File: src/rtl/ka_partial_gen_12bit_if.sv
// Operand/result bus for the Karatsuba partial-product generator.
//
// Handshake rule, used on both channels: a transfer happens on a rising
// clock edge where valid and ready are both 1. A producer raising valid keeps
// valid and its payload stable until that edge. Ready may rise or fall in any
// cycle, and ready never depends combinationally on valid.
//   Input channel : in_valid / in_ready carry the operand pair a, b.
//   Output channel: out_valid / out_ready carry the partial products p_lo, p_mid, p_hi.
interface ka_partial_gen_12bit_if #(
  parameter int n = 12
);
  logic         in_valid;
  logic         in_ready;
  logic [n-1:0] a;
  logic [n-1:0] b;
  logic         out_valid;
  logic         out_ready;
  logic [n-2:0] p_lo;
  logic [n-2:0] p_mid;
  logic [n-2:0] p_hi;

  // Upstream/downstream environment side.
  modport master (
    output in_valid, a, b, out_ready,
    input  in_ready, out_valid, p_lo, p_mid, p_hi
  );

  // Partial-product generator side.
  modport slave (
    input  in_valid, a, b, out_ready,
    output in_ready, out_valid, p_lo, p_mid, p_hi
  );
endinterface

File: src/rtl/ka_partial_gen_12bit.sv
// One-level Karatsuba partial-product generator over GF(2).
// A single h x h carry-less multiplier is reused over three cycles to build
// aL*bL, aH*bH and the middle term. The XOR of p_lo, p_mid<<h and p_hi<<2h
// gives the full carry-less product a*b.
module ka_partial_gen_12bit #(
  parameter int n = 12
) (
  input  logic                     clk,
  input  logic                     rst,
  ka_partial_gen_12bit_if.slave    bus,
  output logic [2:0]               state_dbg
);
  localparam int h = n / 2;

  typedef enum logic [2:0] {
    IDLE    = 3'd0,
    MUL_LO  = 3'd1,
    MUL_HI  = 3'd2,
    MUL_MID = 3'd3,
    DONE    = 3'd4
  } state_t;

  state_t       state_q, state_d;
  logic [n-1:0] a_q, a_d;
  logic [n-1:0] b_q, b_d;
  logic [n-2:0] p_lo_q, p_lo_d;
  logic [n-2:0] p_mid_q, p_mid_d;
  logic [n-2:0] p_hi_q, p_hi_d;

  logic [h-1:0] mul_x;
  logic [h-1:0] mul_y;
  logic [n-2:0] mul_p;

  // Carry-less h x h product: XOR-accumulate shifted copies of x.
  function automatic logic [n-2:0] clmul(input logic [h-1:0] x, input logic [h-1:0] y);
    logic [n-2:0] acc;
    logic [n-2:0] xe;
    acc = '0;
    xe  = {{(h-1){1'b0}}, x};
    for (int i = 0; i < h; i++) begin
      if (y[i]) acc = acc ^ (xe << i);
    end
    return acc;
  endfunction

  // Operand select for the single shared multiplier, steered by the state.
  always_comb begin
    mul_x = '0;
    mul_y = '0;
    case (state_q)
      MUL_LO: begin
        mul_x = a_q[h-1:0];
        mul_y = b_q[h-1:0];
      end
      MUL_HI: begin
        mul_x = a_q[n-1:h];
        mul_y = b_q[n-1:h];
      end
      MUL_MID: begin
        mul_x = a_q[h-1:0] ^ a_q[n-1:h];
        mul_y = b_q[h-1:0] ^ b_q[n-1:h];
      end
      default: begin
        mul_x = '0;
        mul_y = '0;
      end
    endcase
    mul_p = clmul(mul_x, mul_y);
  end

  // Next-state and datapath update; results hold their value outside the compute states.
  always_comb begin
    state_d = state_q;
    a_d     = a_q;
    b_d     = b_q;
    p_lo_d  = p_lo_q;
    p_mid_d = p_mid_q;
    p_hi_d  = p_hi_q;
    case (state_q)
      IDLE: begin
        if (bus.in_valid) begin
          a_d     = bus.a;
          b_d     = bus.b;
          state_d = MUL_LO;
        end
      end
      MUL_LO: begin
        p_lo_d  = mul_p;
        state_d = MUL_HI;
      end
      MUL_HI: begin
        p_hi_d  = mul_p;
        state_d = MUL_MID;
      end
      MUL_MID: begin
        // p_lo and p_hi are already registered, so the middle term folds them out here.
        p_mid_d = mul_p ^ p_lo_q ^ p_hi_q;
        state_d = DONE;
      end
      DONE: begin
        if (bus.out_ready) state_d = IDLE;
      end
      default: state_d = IDLE;
    endcase
  end

  // State and datapath registers; reset wins over any handshake in the same cycle.
  always_ff @(posedge clk) begin
    if (rst) begin
      state_q <= IDLE;
      a_q     <= '0;
      b_q     <= '0;
      p_lo_q  <= '0;
      p_mid_q <= '0;
      p_hi_q  <= '0;
    end else begin
      state_q <= state_d;
      a_q     <= a_d;
      b_q     <= b_d;
      p_lo_q  <= p_lo_d;
      p_mid_q <= p_mid_d;
      p_hi_q  <= p_hi_d;
    end
  end

  // in_ready is a pure decode of the state (masked by reset).
  // out_valid is a decode of the registered state, so it has no path from out_ready.
  assign bus.in_ready  = (state_q == IDLE) && !rst;
  assign bus.out_valid = (state_q == DONE);
  assign bus.p_lo      = p_lo_q;
  assign bus.p_mid     = p_mid_q;
  assign bus.p_hi      = p_hi_q;
  assign state_dbg     = state_q;
endmodule

File: src/flat_wrapper.sv
// flat-port wrapper written by rule: the top's interface ports become plain ports
module ka_partial_gen_12bit_flat 
#(
  parameter int n = 12
)
  (clk, rst, state_dbg, bus_in_valid, bus_a, bus_b, bus_out_ready, bus_in_ready, bus_out_valid, bus_p_lo, bus_p_mid, bus_p_hi);
  ka_partial_gen_12bit_if #(.n(n)) bus_i ();
  input  logic clk;
  input  logic rst;
  output logic [2:0] state_dbg;
  input wire logic [$bits(bus_i.in_valid)-1:0] bus_in_valid;
  input wire logic [$bits(bus_i.a)-1:0] bus_a;
  input wire logic [$bits(bus_i.b)-1:0] bus_b;
  input wire logic [$bits(bus_i.out_ready)-1:0] bus_out_ready;
  output wire logic [$bits(bus_i.in_ready)-1:0] bus_in_ready;
  output wire logic [$bits(bus_i.out_valid)-1:0] bus_out_valid;
  output wire logic [$bits(bus_i.p_lo)-1:0] bus_p_lo;
  output wire logic [$bits(bus_i.p_mid)-1:0] bus_p_mid;
  output wire logic [$bits(bus_i.p_hi)-1:0] bus_p_hi;
  assign bus_i.in_valid = bus_in_valid;
  assign bus_i.a = bus_a;
  assign bus_i.b = bus_b;
  assign bus_i.out_ready = bus_out_ready;
  assign bus_in_ready = bus_i.in_ready;
  assign bus_out_valid = bus_i.out_valid;
  assign bus_p_lo = bus_i.p_lo;
  assign bus_p_mid = bus_i.p_mid;
  assign bus_p_hi = bus_i.p_hi;
  ka_partial_gen_12bit #(.n(n)) u_core (.clk(clk), .rst(rst), .bus(bus_i), .state_dbg(state_dbg));
endmodule
File: config.mk
export PLATFORM = ihp-sg13g2
export DESIGN_NAME = ka_partial_gen_12bit_flat
export DESIGN_NICKNAME = d
export VERILOG_FILES = /design/src/rtl/ka_partial_gen_12bit_if.sv /design/src/rtl/ka_partial_gen_12bit.sv /design/src/flat_wrapper.sv
export SDC_FILE = /design/constraint.sdc
export NUM_CORES = 1
export LEC_CHECK = 0
export ABC_AREA = 1
export BUFFER_PORTS_ARGS = -buffer_cell sg13g2_buf_4
export CAP_MARGIN = 20
export CORE_ASPECT_RATIO = 0.9
export CORE_UTILIZATION = 32
export CTS_BUF_LIST = sg13g2_buf_4 sg13g2_buf_8 sg13g2_buf_16
export DETAILED_ROUTE_END_ITERATION = 6
export PLACE_DENSITY = 0.61
export SYNTH_ARGS = -nofsm -noshare
export SYNTH_HDL_FRONTEND = slang
export SYNTH_SLANG_ARGS = --single-unit
File: constraint.sdc
create_clock -name clk -period 3.6 [get_ports clk]
set_input_delay 0.54 -clock clk [delete_from_list [all_inputs] [get_ports clk]]
set_output_delay 0.54 -clock clk [all_outputs]
set_load 0.01 [all_outputs]
After elaboration in Yosys (flattened, before gate mapping)
Cells that the tools add are included.

storage, ports and cells
  bits in registers = 60
  input bits = 28
  output and inout bits = 38
  word-level logic and storage cells = 37

cells by class
  equality and inequality tests = 6
  mux-type cells = 11
  bitwise operators = 9
  reduce and logical (&&, ||, !) cells = 5

operator list
  cell                                                 count
  two-way mux 11 bit                                   5
  one-hot mux 6 bit (3 select lines)                   2
  XOR 11 bit                                           3
  one-hot mux 3 bit (5 select lines)                   1
  XOR 6 bit                                            2
  XOR 11 x 10 -> 11 bit                                1
  XOR 11 x 8 -> 11 bit                                 1
  XOR 11 x 9 -> 11 bit                                 1
  XOR 6 x 7 -> 7 bit                                   1
  equality test 3 x 2 -> 1 bit, second input constant  2
  two-way mux 3 bit                                    2
  two-way mux 6 bit                                    1
  inequality test 2 bit, second input constant         2
  AND reduction 2 bit                                  2
  equality test 3 x 1 -> 1 bit, second input constant  1
  equality test 3 bit, second input constant           1
  logical NOT 3 bit                                    1
  logical AND 1 bit                                    1
  logical NOT 1 bit                                    1

Depth between registers and ports, before layout
Gate-level depths: netlist of run 1.

  depth in word-level cells = 15
  gate-level depth with buffers = 18
  gate-level depth less buffers = 17

Least setup slack after synthesis of run 1
Ideal clock, no wire load.

  kind = flip-flop to flip-flop
  start point = reg u_core.state_q[1] (netlist: u_core.state_dbg[1])
  end point = reg u_core.p_mid_q[5] (netlist: u_core.bus.p_mid[5])
  setup time = 0.118 ns
  arrival time = 1.253 ns
  data required time = 3.482 ns
  setup slack = 2.230 ns
  stages on the path, launching flop included = 16
  path buffers = 1
  period minus slack after synthesis = 1.370 ns
  cells stage by stage = dfrbpq_1 > inv_4 > nor2_2 > buf_8 > nand3_1 > nand2_2 > nand2_2 > nand2_2 > nand2_2 > xnor2_1 > nand2_2 > nand3_1 > nand2_2 > nand2_2 > nor2b_2 > nor2b_2

between the ends
  word-level cells in the longest chain between the ends = 15
  elaborated cells on any way between the ends = 18
  those cells by class = eq/ne: 3; mux: 8; bitwise: 7

RTL lines
  what                                                        RTL line                                                text
  from (decl)                                                 ka_partial_gen_12bit.sv:23                              state_t state_q, state_d;
  from (signal assigned)                                      ka_partial_gen_12bit.sv:117                             state_q <= state_d;
  equality test 3 x 2 -> 1 bit, or another cell as far along  ka_partial_gen_12bit.sv:50, ka_partial_gen_12bit.sv:79
  one-hot mux 6 bit (3 select lines)                          ka_partial_gen_12bit.sv:50                              case (state_q)
  two-way mux 6 bit                                           ka_partial_gen_12bit.sv:41                              if (y[i]) acc = acc ^ (xe << i);
  XOR 6 x 7 -> 7 bit                                          ka_partial_gen_12bit.sv:41
  two-way mux 11 bit                                          ka_partial_gen_12bit.sv:41
  XOR 11 x 8 -> 11 bit                                        ka_partial_gen_12bit.sv:41
  two-way mux 11 bit                                          ka_partial_gen_12bit.sv:41
  XOR 11 x 9 -> 11 bit                                        ka_partial_gen_12bit.sv:41
  two-way mux 11 bit                                          ka_partial_gen_12bit.sv:41
  XOR 11 x 10 -> 11 bit                                       ka_partial_gen_12bit.sv:41
  two-way mux 11 bit                                          ka_partial_gen_12bit.sv:41
  XOR 11 bit                                                  ka_partial_gen_12bit.sv:41
  two-way mux 11 bit                                          ka_partial_gen_12bit.sv:41
  XOR 11 bit (2 in series)                                    ka_partial_gen_12bit.sv:97                              p_mid_d = mul_p ^ p_lo_q ^ p_hi_q;
  to (signal assigned)                                        ka_partial_gen_12bit.sv:121                             p_mid_q <= p_mid_d;
  to (decl)                                                   ka_partial_gen_12bit.sv:27                              logic [n-2:0] p_mid_q, p_mid_d;

Several ways; a longest one is shown, not always the timed one.
A chain may end at the register's enable or synchronous reset.

Worst setup path after layout of run 1
  start point = reg u_core.state_q[0] (netlist: u_core.state_dbg[0])
  end point = reg u_core.p_mid_q[5] (netlist: u_core.bus.p_mid[5])

Same word-level chain as after synthesis.

==> results of run 1 <==
[layer usage]
layer / track usage [%] / up-vias
Metal1: - / 1794
Metal2: 14.7 / 1440
Metal3: 9.06 / 63
Metal4: 0.143 / 2
Metal5: 0 / -
[area by class of cell]
type	count	area [um^2]
clock buffers	17	749
clock inverters	4	21.8
fillers	1253	11300
inverters	47	263
multi-input cells	331	3240
flip-flops and latches	60	2940
tie cells	60	435
repair buffers	96	1170
[logic make-up after synthesis]
group                  share of synthesized area, %
AND/OR/NAND/NOR                                21.9
AO/OA/AOI/OAI                                  17.5
buffers and inverters                          7.77
flip-flops                                     43.8
XOR/XNOR                                       8.87
other                                         0.108
[tightest hold or removal path, delay by kind of cell (launching register included)]
kind / cells / cell delay [ns]
AOI/OAI and AO/OA: 1 / 0.05
buffers and inverters: 1 / 0.05
DFF: 1 / 0.17
[where the power goes]
group / total [uW] / internal, uW / switching, uW
sequential: 1040 / 998 / 40.6
clock: 925 / 667 / 257
combinational: 299 / 130 / 168
[how the worst min path moves through the flow]
stage | start | end
finish | u_core.b_q[11] | u_core.b_q[11]
global route | u_core.b_q[11] | u_core.b_q[11]
CTS | u_core.b_q[11] | u_core.b_q[11]
detailed placement | u_core.b_q[11] | u_core.b_q[11]
global placement | u_core.a_q[5] | u_core.a_q[5]
floorplan | u_core.a_q[0] | u_core.a_q[0]
[cell usage in the layout, fill, tap and decap left out, drive strengths merged]
master / Yosys / layout
tiehi: 1 / 60
nor2: 17 / 17
dfrbpq: 60 / 60
a21oi: 71 / 71
nand2: 106 / 106
xor2: 11 / 11
buf: 25 / 113
nor3: 1 / 1
nand2b: 8 / 8
inv: 47 / 51
nor2b: 7 / 7
xnor2: 30 / 30
nor4: 1 / 1
nand3: 24 / 24
o21ai: 55 / 55
[per-stage QoR]
step,instance area [um^2],utilization (%),std cells
floorplan,7130,-,523
detailed placement,8050,40.0,594
finish,8820,43.8,615
global route,8820,43.8,615
global placement,8050,40.0,594
CTS,8820,43.8,615
[flip-flops by register name, indices dropped and copies added, names as in the netlist]
name / cells
u_core.a_q: 12
u_core.bus.p_hi: 11
u_core.b_q: 12
u_core.bus.p_mid: 11
u_core.state_dbg: 3
u_core.bus.p_lo: 11
==> impl_metrics.tcl, run 1 <==
set metrics [dict create \
    yosys-top-cells-count "nand2_1 (71), a21oi_1 (65), dfrbpq_1 (60), o21ai_1 (55), inv_1 (45)" \
    worstSkewPairLatency_ns 0.29 \
    cp_num_cells 15 \
    worstPathCellList "buf_1, buf_1, buf_1, nand3_1, nand2_2, nand2_1, nand2b_2, nand2_2, xnor2_1, nand2_2, nand3_1, nand2_2, nand2_2, nor2b_2, nor2b_2" \
    htree_levels 4 \
    hold_violations 0 \
    path_delay_family "simple AND/OR/NAND/NOR gates" \
    drt-metal2-wl_mm 7.27 \
    pre_cts_ws_ns 1.69 \
    drc 0 \
    syn_area_um2 6710 \
    syn_area_per_cell_um2 14.5 \
    cp_slowest_stage_delay_ns 0.25 \
    viasPerCell 5.36 \
    crit_top_cell "nand2_2" \
    die_w_um 188 \
    wl_metal3_mm 5.82 \
    synthFlopType "dfrbpq_1" \
    yosysSeqAreaShare_pct 43.8 \
    vias 3299 \
    cts.sinks 60 \
    drt_iter0_markers 93 \
    slew-limit-headroom_pct 85.5 \
    critPathRequiredTime_ns 3.78 \
    violations "fanout limit" \
    dpl.hpwl_mm 10.8 \
    cpMaxStageDelayCell "dfrbpq_1" \
    endpoint_kind "flip-flop" \
    crit_path_end "u_core.bus.p_mid[5]" \
    routed_wl_mm 13.4 \
    area_growth_pct 31.5 \
    peakVddDrop_v 0.00258 \
    power.total_uw 2260 \
    finalWeightedCongestion 0.482 \
    yosysWarnings 1 \
    ys_seq_elements 60 \
    p_per_area_nw_per_um2 257 \
    grt_max_degree 17 \
    rsz0062_at_grt "false" \
    finalSetupViolCount 0 \
    skew_ns 0.00336 \
    cts_made_buffers 17 \
    start_util_pct 33.3 \
    layout-drive-gt1-share_pct 23.1 \
    min_path_cells 2 \
    whs_ns 0.304 \
    overflow 0 \
    post-synth-top-area-cell "dfrbpq_1" \
    layout_min_cycle_time_ns 1.93 \
    grt_pass1_vias 3401 \
    syn_inst 464 \
    fin_nets 641 \
    drt-wirelength-per-cell_um 21.8 \
    timing.rr.end "u_core.bus.p_mid[5]" \
    grt_util_all_layers_pct 5.79 \
    drv_cap 0 \
    holdBufCountCts 0 \
    diodes 0 \
    synth.top_cell.area_share_pct 43.8 \
    max_freq_mhz 517 \
    dieArea_um2 32300 \
    clockBufferDepth 2 \
    status "complete, but fails checks" \
    cts_tree "built" \
    reg2reg_depth 15 \
    drv_fanout 1 \
    worstSetupPathType "reg -> reg" \
    synth.most_common_cell "nand2_1" \
    startpoint_type "flip-flop" \
    drt_pass1_iterations 4 \
    tap_cells 0 \
    drv_slew 0 \
    io_pins 66 \
    crit_start "u_core.state_dbg[0]" \
    fin_crit_sh_pct 53.7 \
    io_buffers 65 \
    crit_arrival_ns 2.11 \
    wl_metal4_um 285 \
    ys_types 25 \
    ctsResizeCount 0 \
    leakagePower_uw 0.760 \
    worst_slew_pin_slew_ns 0.364 \
    cts_setup_buffers 0 \
    cp_max_fo 8 \
    clockRootBuffer "buf_8" \
    min_path_type "reg -> reg" \
    reg2reg_from "u_core.state_dbg[0]" \
    grt_pass1_wl_mm 21.2 \
    synthTopCellsByArea "dfrbpq_1 (44%), a21oi_1 (8.8%), nand2_1 (7.7%)" \
    crit_buf_inv 3 \
    ff2ff_setup_slack_ns 1.67 \
    die_h_um 172 \
    setup_ws_ns 1.67 \
    tns_ns 0 \
    path_clk_slew_ns 0.03 \
    dr.max_layer_used "Metal5" \
    rows 35 \
    antenna_found_initial 0 \
    drtAntennaViolNets 0 \
    core_area_um2 20100 \
]
Note: power is estimated with default switching activity, not from simulation.
==> inputs of run 2 (changes only) <==
--- a/config.mk
+++ b/config.mk
@@ -5,7 +5,7 @@
 export SDC_FILE = /design/constraint.sdc
 export NUM_CORES = 1
 export LEC_CHECK = 0
-export ABC_AREA = 1
+export ABC_AREA = 0
 export BUFFER_PORTS_ARGS = -buffer_cell sg13g2_buf_4
 export CAP_MARGIN = 20
 export CORE_ASPECT_RATIO = 0.9
==> constraint.sdc (replaced) <==
create_clock -name clk -period 2 [get_ports clk]
set_input_delay 0.3 -clock clk [delete_from_list [all_inputs] [get_ports clk]]
set_output_delay 0.3 -clock clk [all_outputs]
set_load 0.01 [all_outputs]
==> impl_metrics.tcl, run 2 <==
set metrics [dict create \
    min_path_type "in -> reg" \
    drv_slew 0 \
    io_pins 66 \
    yosys-top-cells-count "nand2_1 (100), dfrbpq_1 (60), nor3_1 (50), xnor2_1 (45), a21oi_1 (39)" \
    status "complete, but fails checks" \
    layout-drive-gt1-share_pct 16.1 \
    cts_made_buffers 17 \
    vias 3021 \
    grt_pass1_vias 3259 \
    start_util_pct 32.5 \
    diodes 0 \
    syn_area_um2 6370 \
    htree_levels 4 \
    violations "fanout limit" \
    skew_ns 0.0192 \
    ctsResizeCount 0 \
    fin_nets 592 \
    p_per_area_nw_per_um2 439 \
    ys_seq_elements 60 \
    grt_pass1_wl_mm 20.8 \
    final_cell_mix "nand2_1 (100), buf_4 (65), dfrbpq_1 (60), tiehi (60), nor3_1 (50)" \
    worst_slew_pin_slew_ns 0.417 \
    overflow 0 \
    fin_crit_sh_pct 85.8 \
    peakVddDrop_v 0.00931 \
    finalSetupViolCount 0 \
    max_freq_mhz 583 \
    synth.top_cell.area_share_pct 46.1 \
    nFillCells 1226 \
    path_clk_slew_ns 0.03 \
    ys_types 31 \
    grt_util_all_layers_pct 5.94 \
    syn_area_per_cell_um2 15.5 \
    cts_tree "built" \
    worstSkewPairLatency_ns 0.30 \
    reg_top3 "u_core.a_q (12), u_core.b_q (12)" \
    synthFlopType "dfrbpq_1" \
    dieArea_um2 31000 \
    yosysWarnings 1 \
    finalWeightedCongestion 0.493 \
    drt_iter0_markers 150 \
    tap_cells 0 \
    grt_use_metal2_pct 15.3 \
    metal4_usage_pct 0 \
    synth.most_common_cell "nand2_1" \
    grt_max_degree 17 \
    rows 35 \
    leakagePower_uw 0.742 \
    busiest_layer "Metal2" \
    layout_commonest_cell "nand2_1" \
    cts.sinks 60 \
    layout_min_cycle_time_ns 1.72 \
    holdBufCountCts 0 \
    cp_max_fo 8 \
    clockRootBuffer "buf_8" \
    io_buffers 65 \
    yosysSeqAreaShare_pct 46.1 \
    die_h_um 169 \
    drtAntennaViolNets 0 \
    tns_ns 0 \
    area_growth_pct 33.1 \
    synthTopCellsByArea "dfrbpq_1 (46%), nand2_1 (11%), xnor2_1 (10%)" \
    drv_fanout 1 \
    drt_pass1_iterations 4 \
    die_w_um 184 \
    cts_setup_buffers 0 \
    gr-usage-metal3_pct 9.15 \
    drv_cap 0 \
    endpoint_kind "flip-flop" \
    power.total_uw 3720 \
    syn_inst 411 \
    drt-wirelength-per-cell_um 22.9 \
    routed_wl_mm 12.9 \
    dpl.hpwl_mm 10.5 \
    crit_arrival_ns 1.88 \
    post-synth-top-area-cell "dfrbpq_1" \
    worstSetupPathType "reg -> reg" \
    slew-limit-headroom_pct 83.4 \
    hold_violations 0 \
    clockBufferDepth 2 \
    viasPerCell 5.34 \
    startpoint_type "flip-flop" \
    core_area_um2 19600 \
    critPathRequiredTime_ns 2.17 \
    rsz0062_at_grt "false" \
    antenna_found_initial 0 \
    drc 0 \
]
-- run 2: final timing paths --
path / end / slack [ns] / start / cells past startpoint
hold reg to reg: u_core.bus.p_mid[2] / 0.29 / u_core.bus.p_mid[2] / 2
hold / removal: u_core.a_q[0] / 0.18 / rst / 2
setup reg to reg: u_core.bus.p_mid[5] / 0.28 / u_core.state_dbg[0] / 8
setup / recovery: u_core.bus.p_mid[5] / 0.28 / u_core.state_dbg[0] / 8
-- run 2: cell type report --
type	instances	area, um^2	share of cell area (%)
inverter	3	18.1	0.214
sequential	60	2940	34.7
multi-input combinational	321	3110	36.6
clock inverter	4	21.8	0.257
timing repair buffer	101	1210	14.2
clock buffer	17	749	8.84
tie	60	435	5.13
-- run 2: metrics by stage --
step	util [%]	cells	hold slack [ns]	worst slack, ns	area [um^2]
finish	43.2	566	0.178	0.284	8480
global route	43.2	566	0.176	0.189	8480
CTS	43.2	566	0.167	0.288	8480
detailed placement	39.3	545	0.288	0.300	7710
global placement	39.3	545	0.286	0.381	7710
floorplan	-	470	0.278	0.546	6800
-- run 2: worst max-delay path, cell delays in order, from the launching register on --
cell      delay (ns)
dfrbpq_1        0.23
buf_1           0.20
nand2_1         0.09
xnor2_1         0.21
nor3_1          0.17
xnor2_1         0.13
xnor2_1         0.21
mux2_1          0.22
nor4_2          0.13
-- run 2: cells by family after synthesis --
family	count (synthesis)	synth area share, %
simple gates	212	27.8
flops	60	46.1
xor+xnor	56	12.8
compound gates	48	6.84
buf+inv	29	4.96
mux	5	1.42
other cells	1	0.114
-- run 2: where the power goes --
group / internal [uW] / switching (uW)
Sequential: 1710 / 36.9
Combinational: 130 / 172
Clock: 1200 / 466
-- run 2: layer usage --
| metal | routed length (um) | up-vias |
|---|---|---|
| Metal4 | 123 | 0 |
| Metal5 | 0 | - |
| Metal3 | 5420 | 30 |
| Metal1 | - | 1659 |
| Metal2 | 7390 | 1332 |
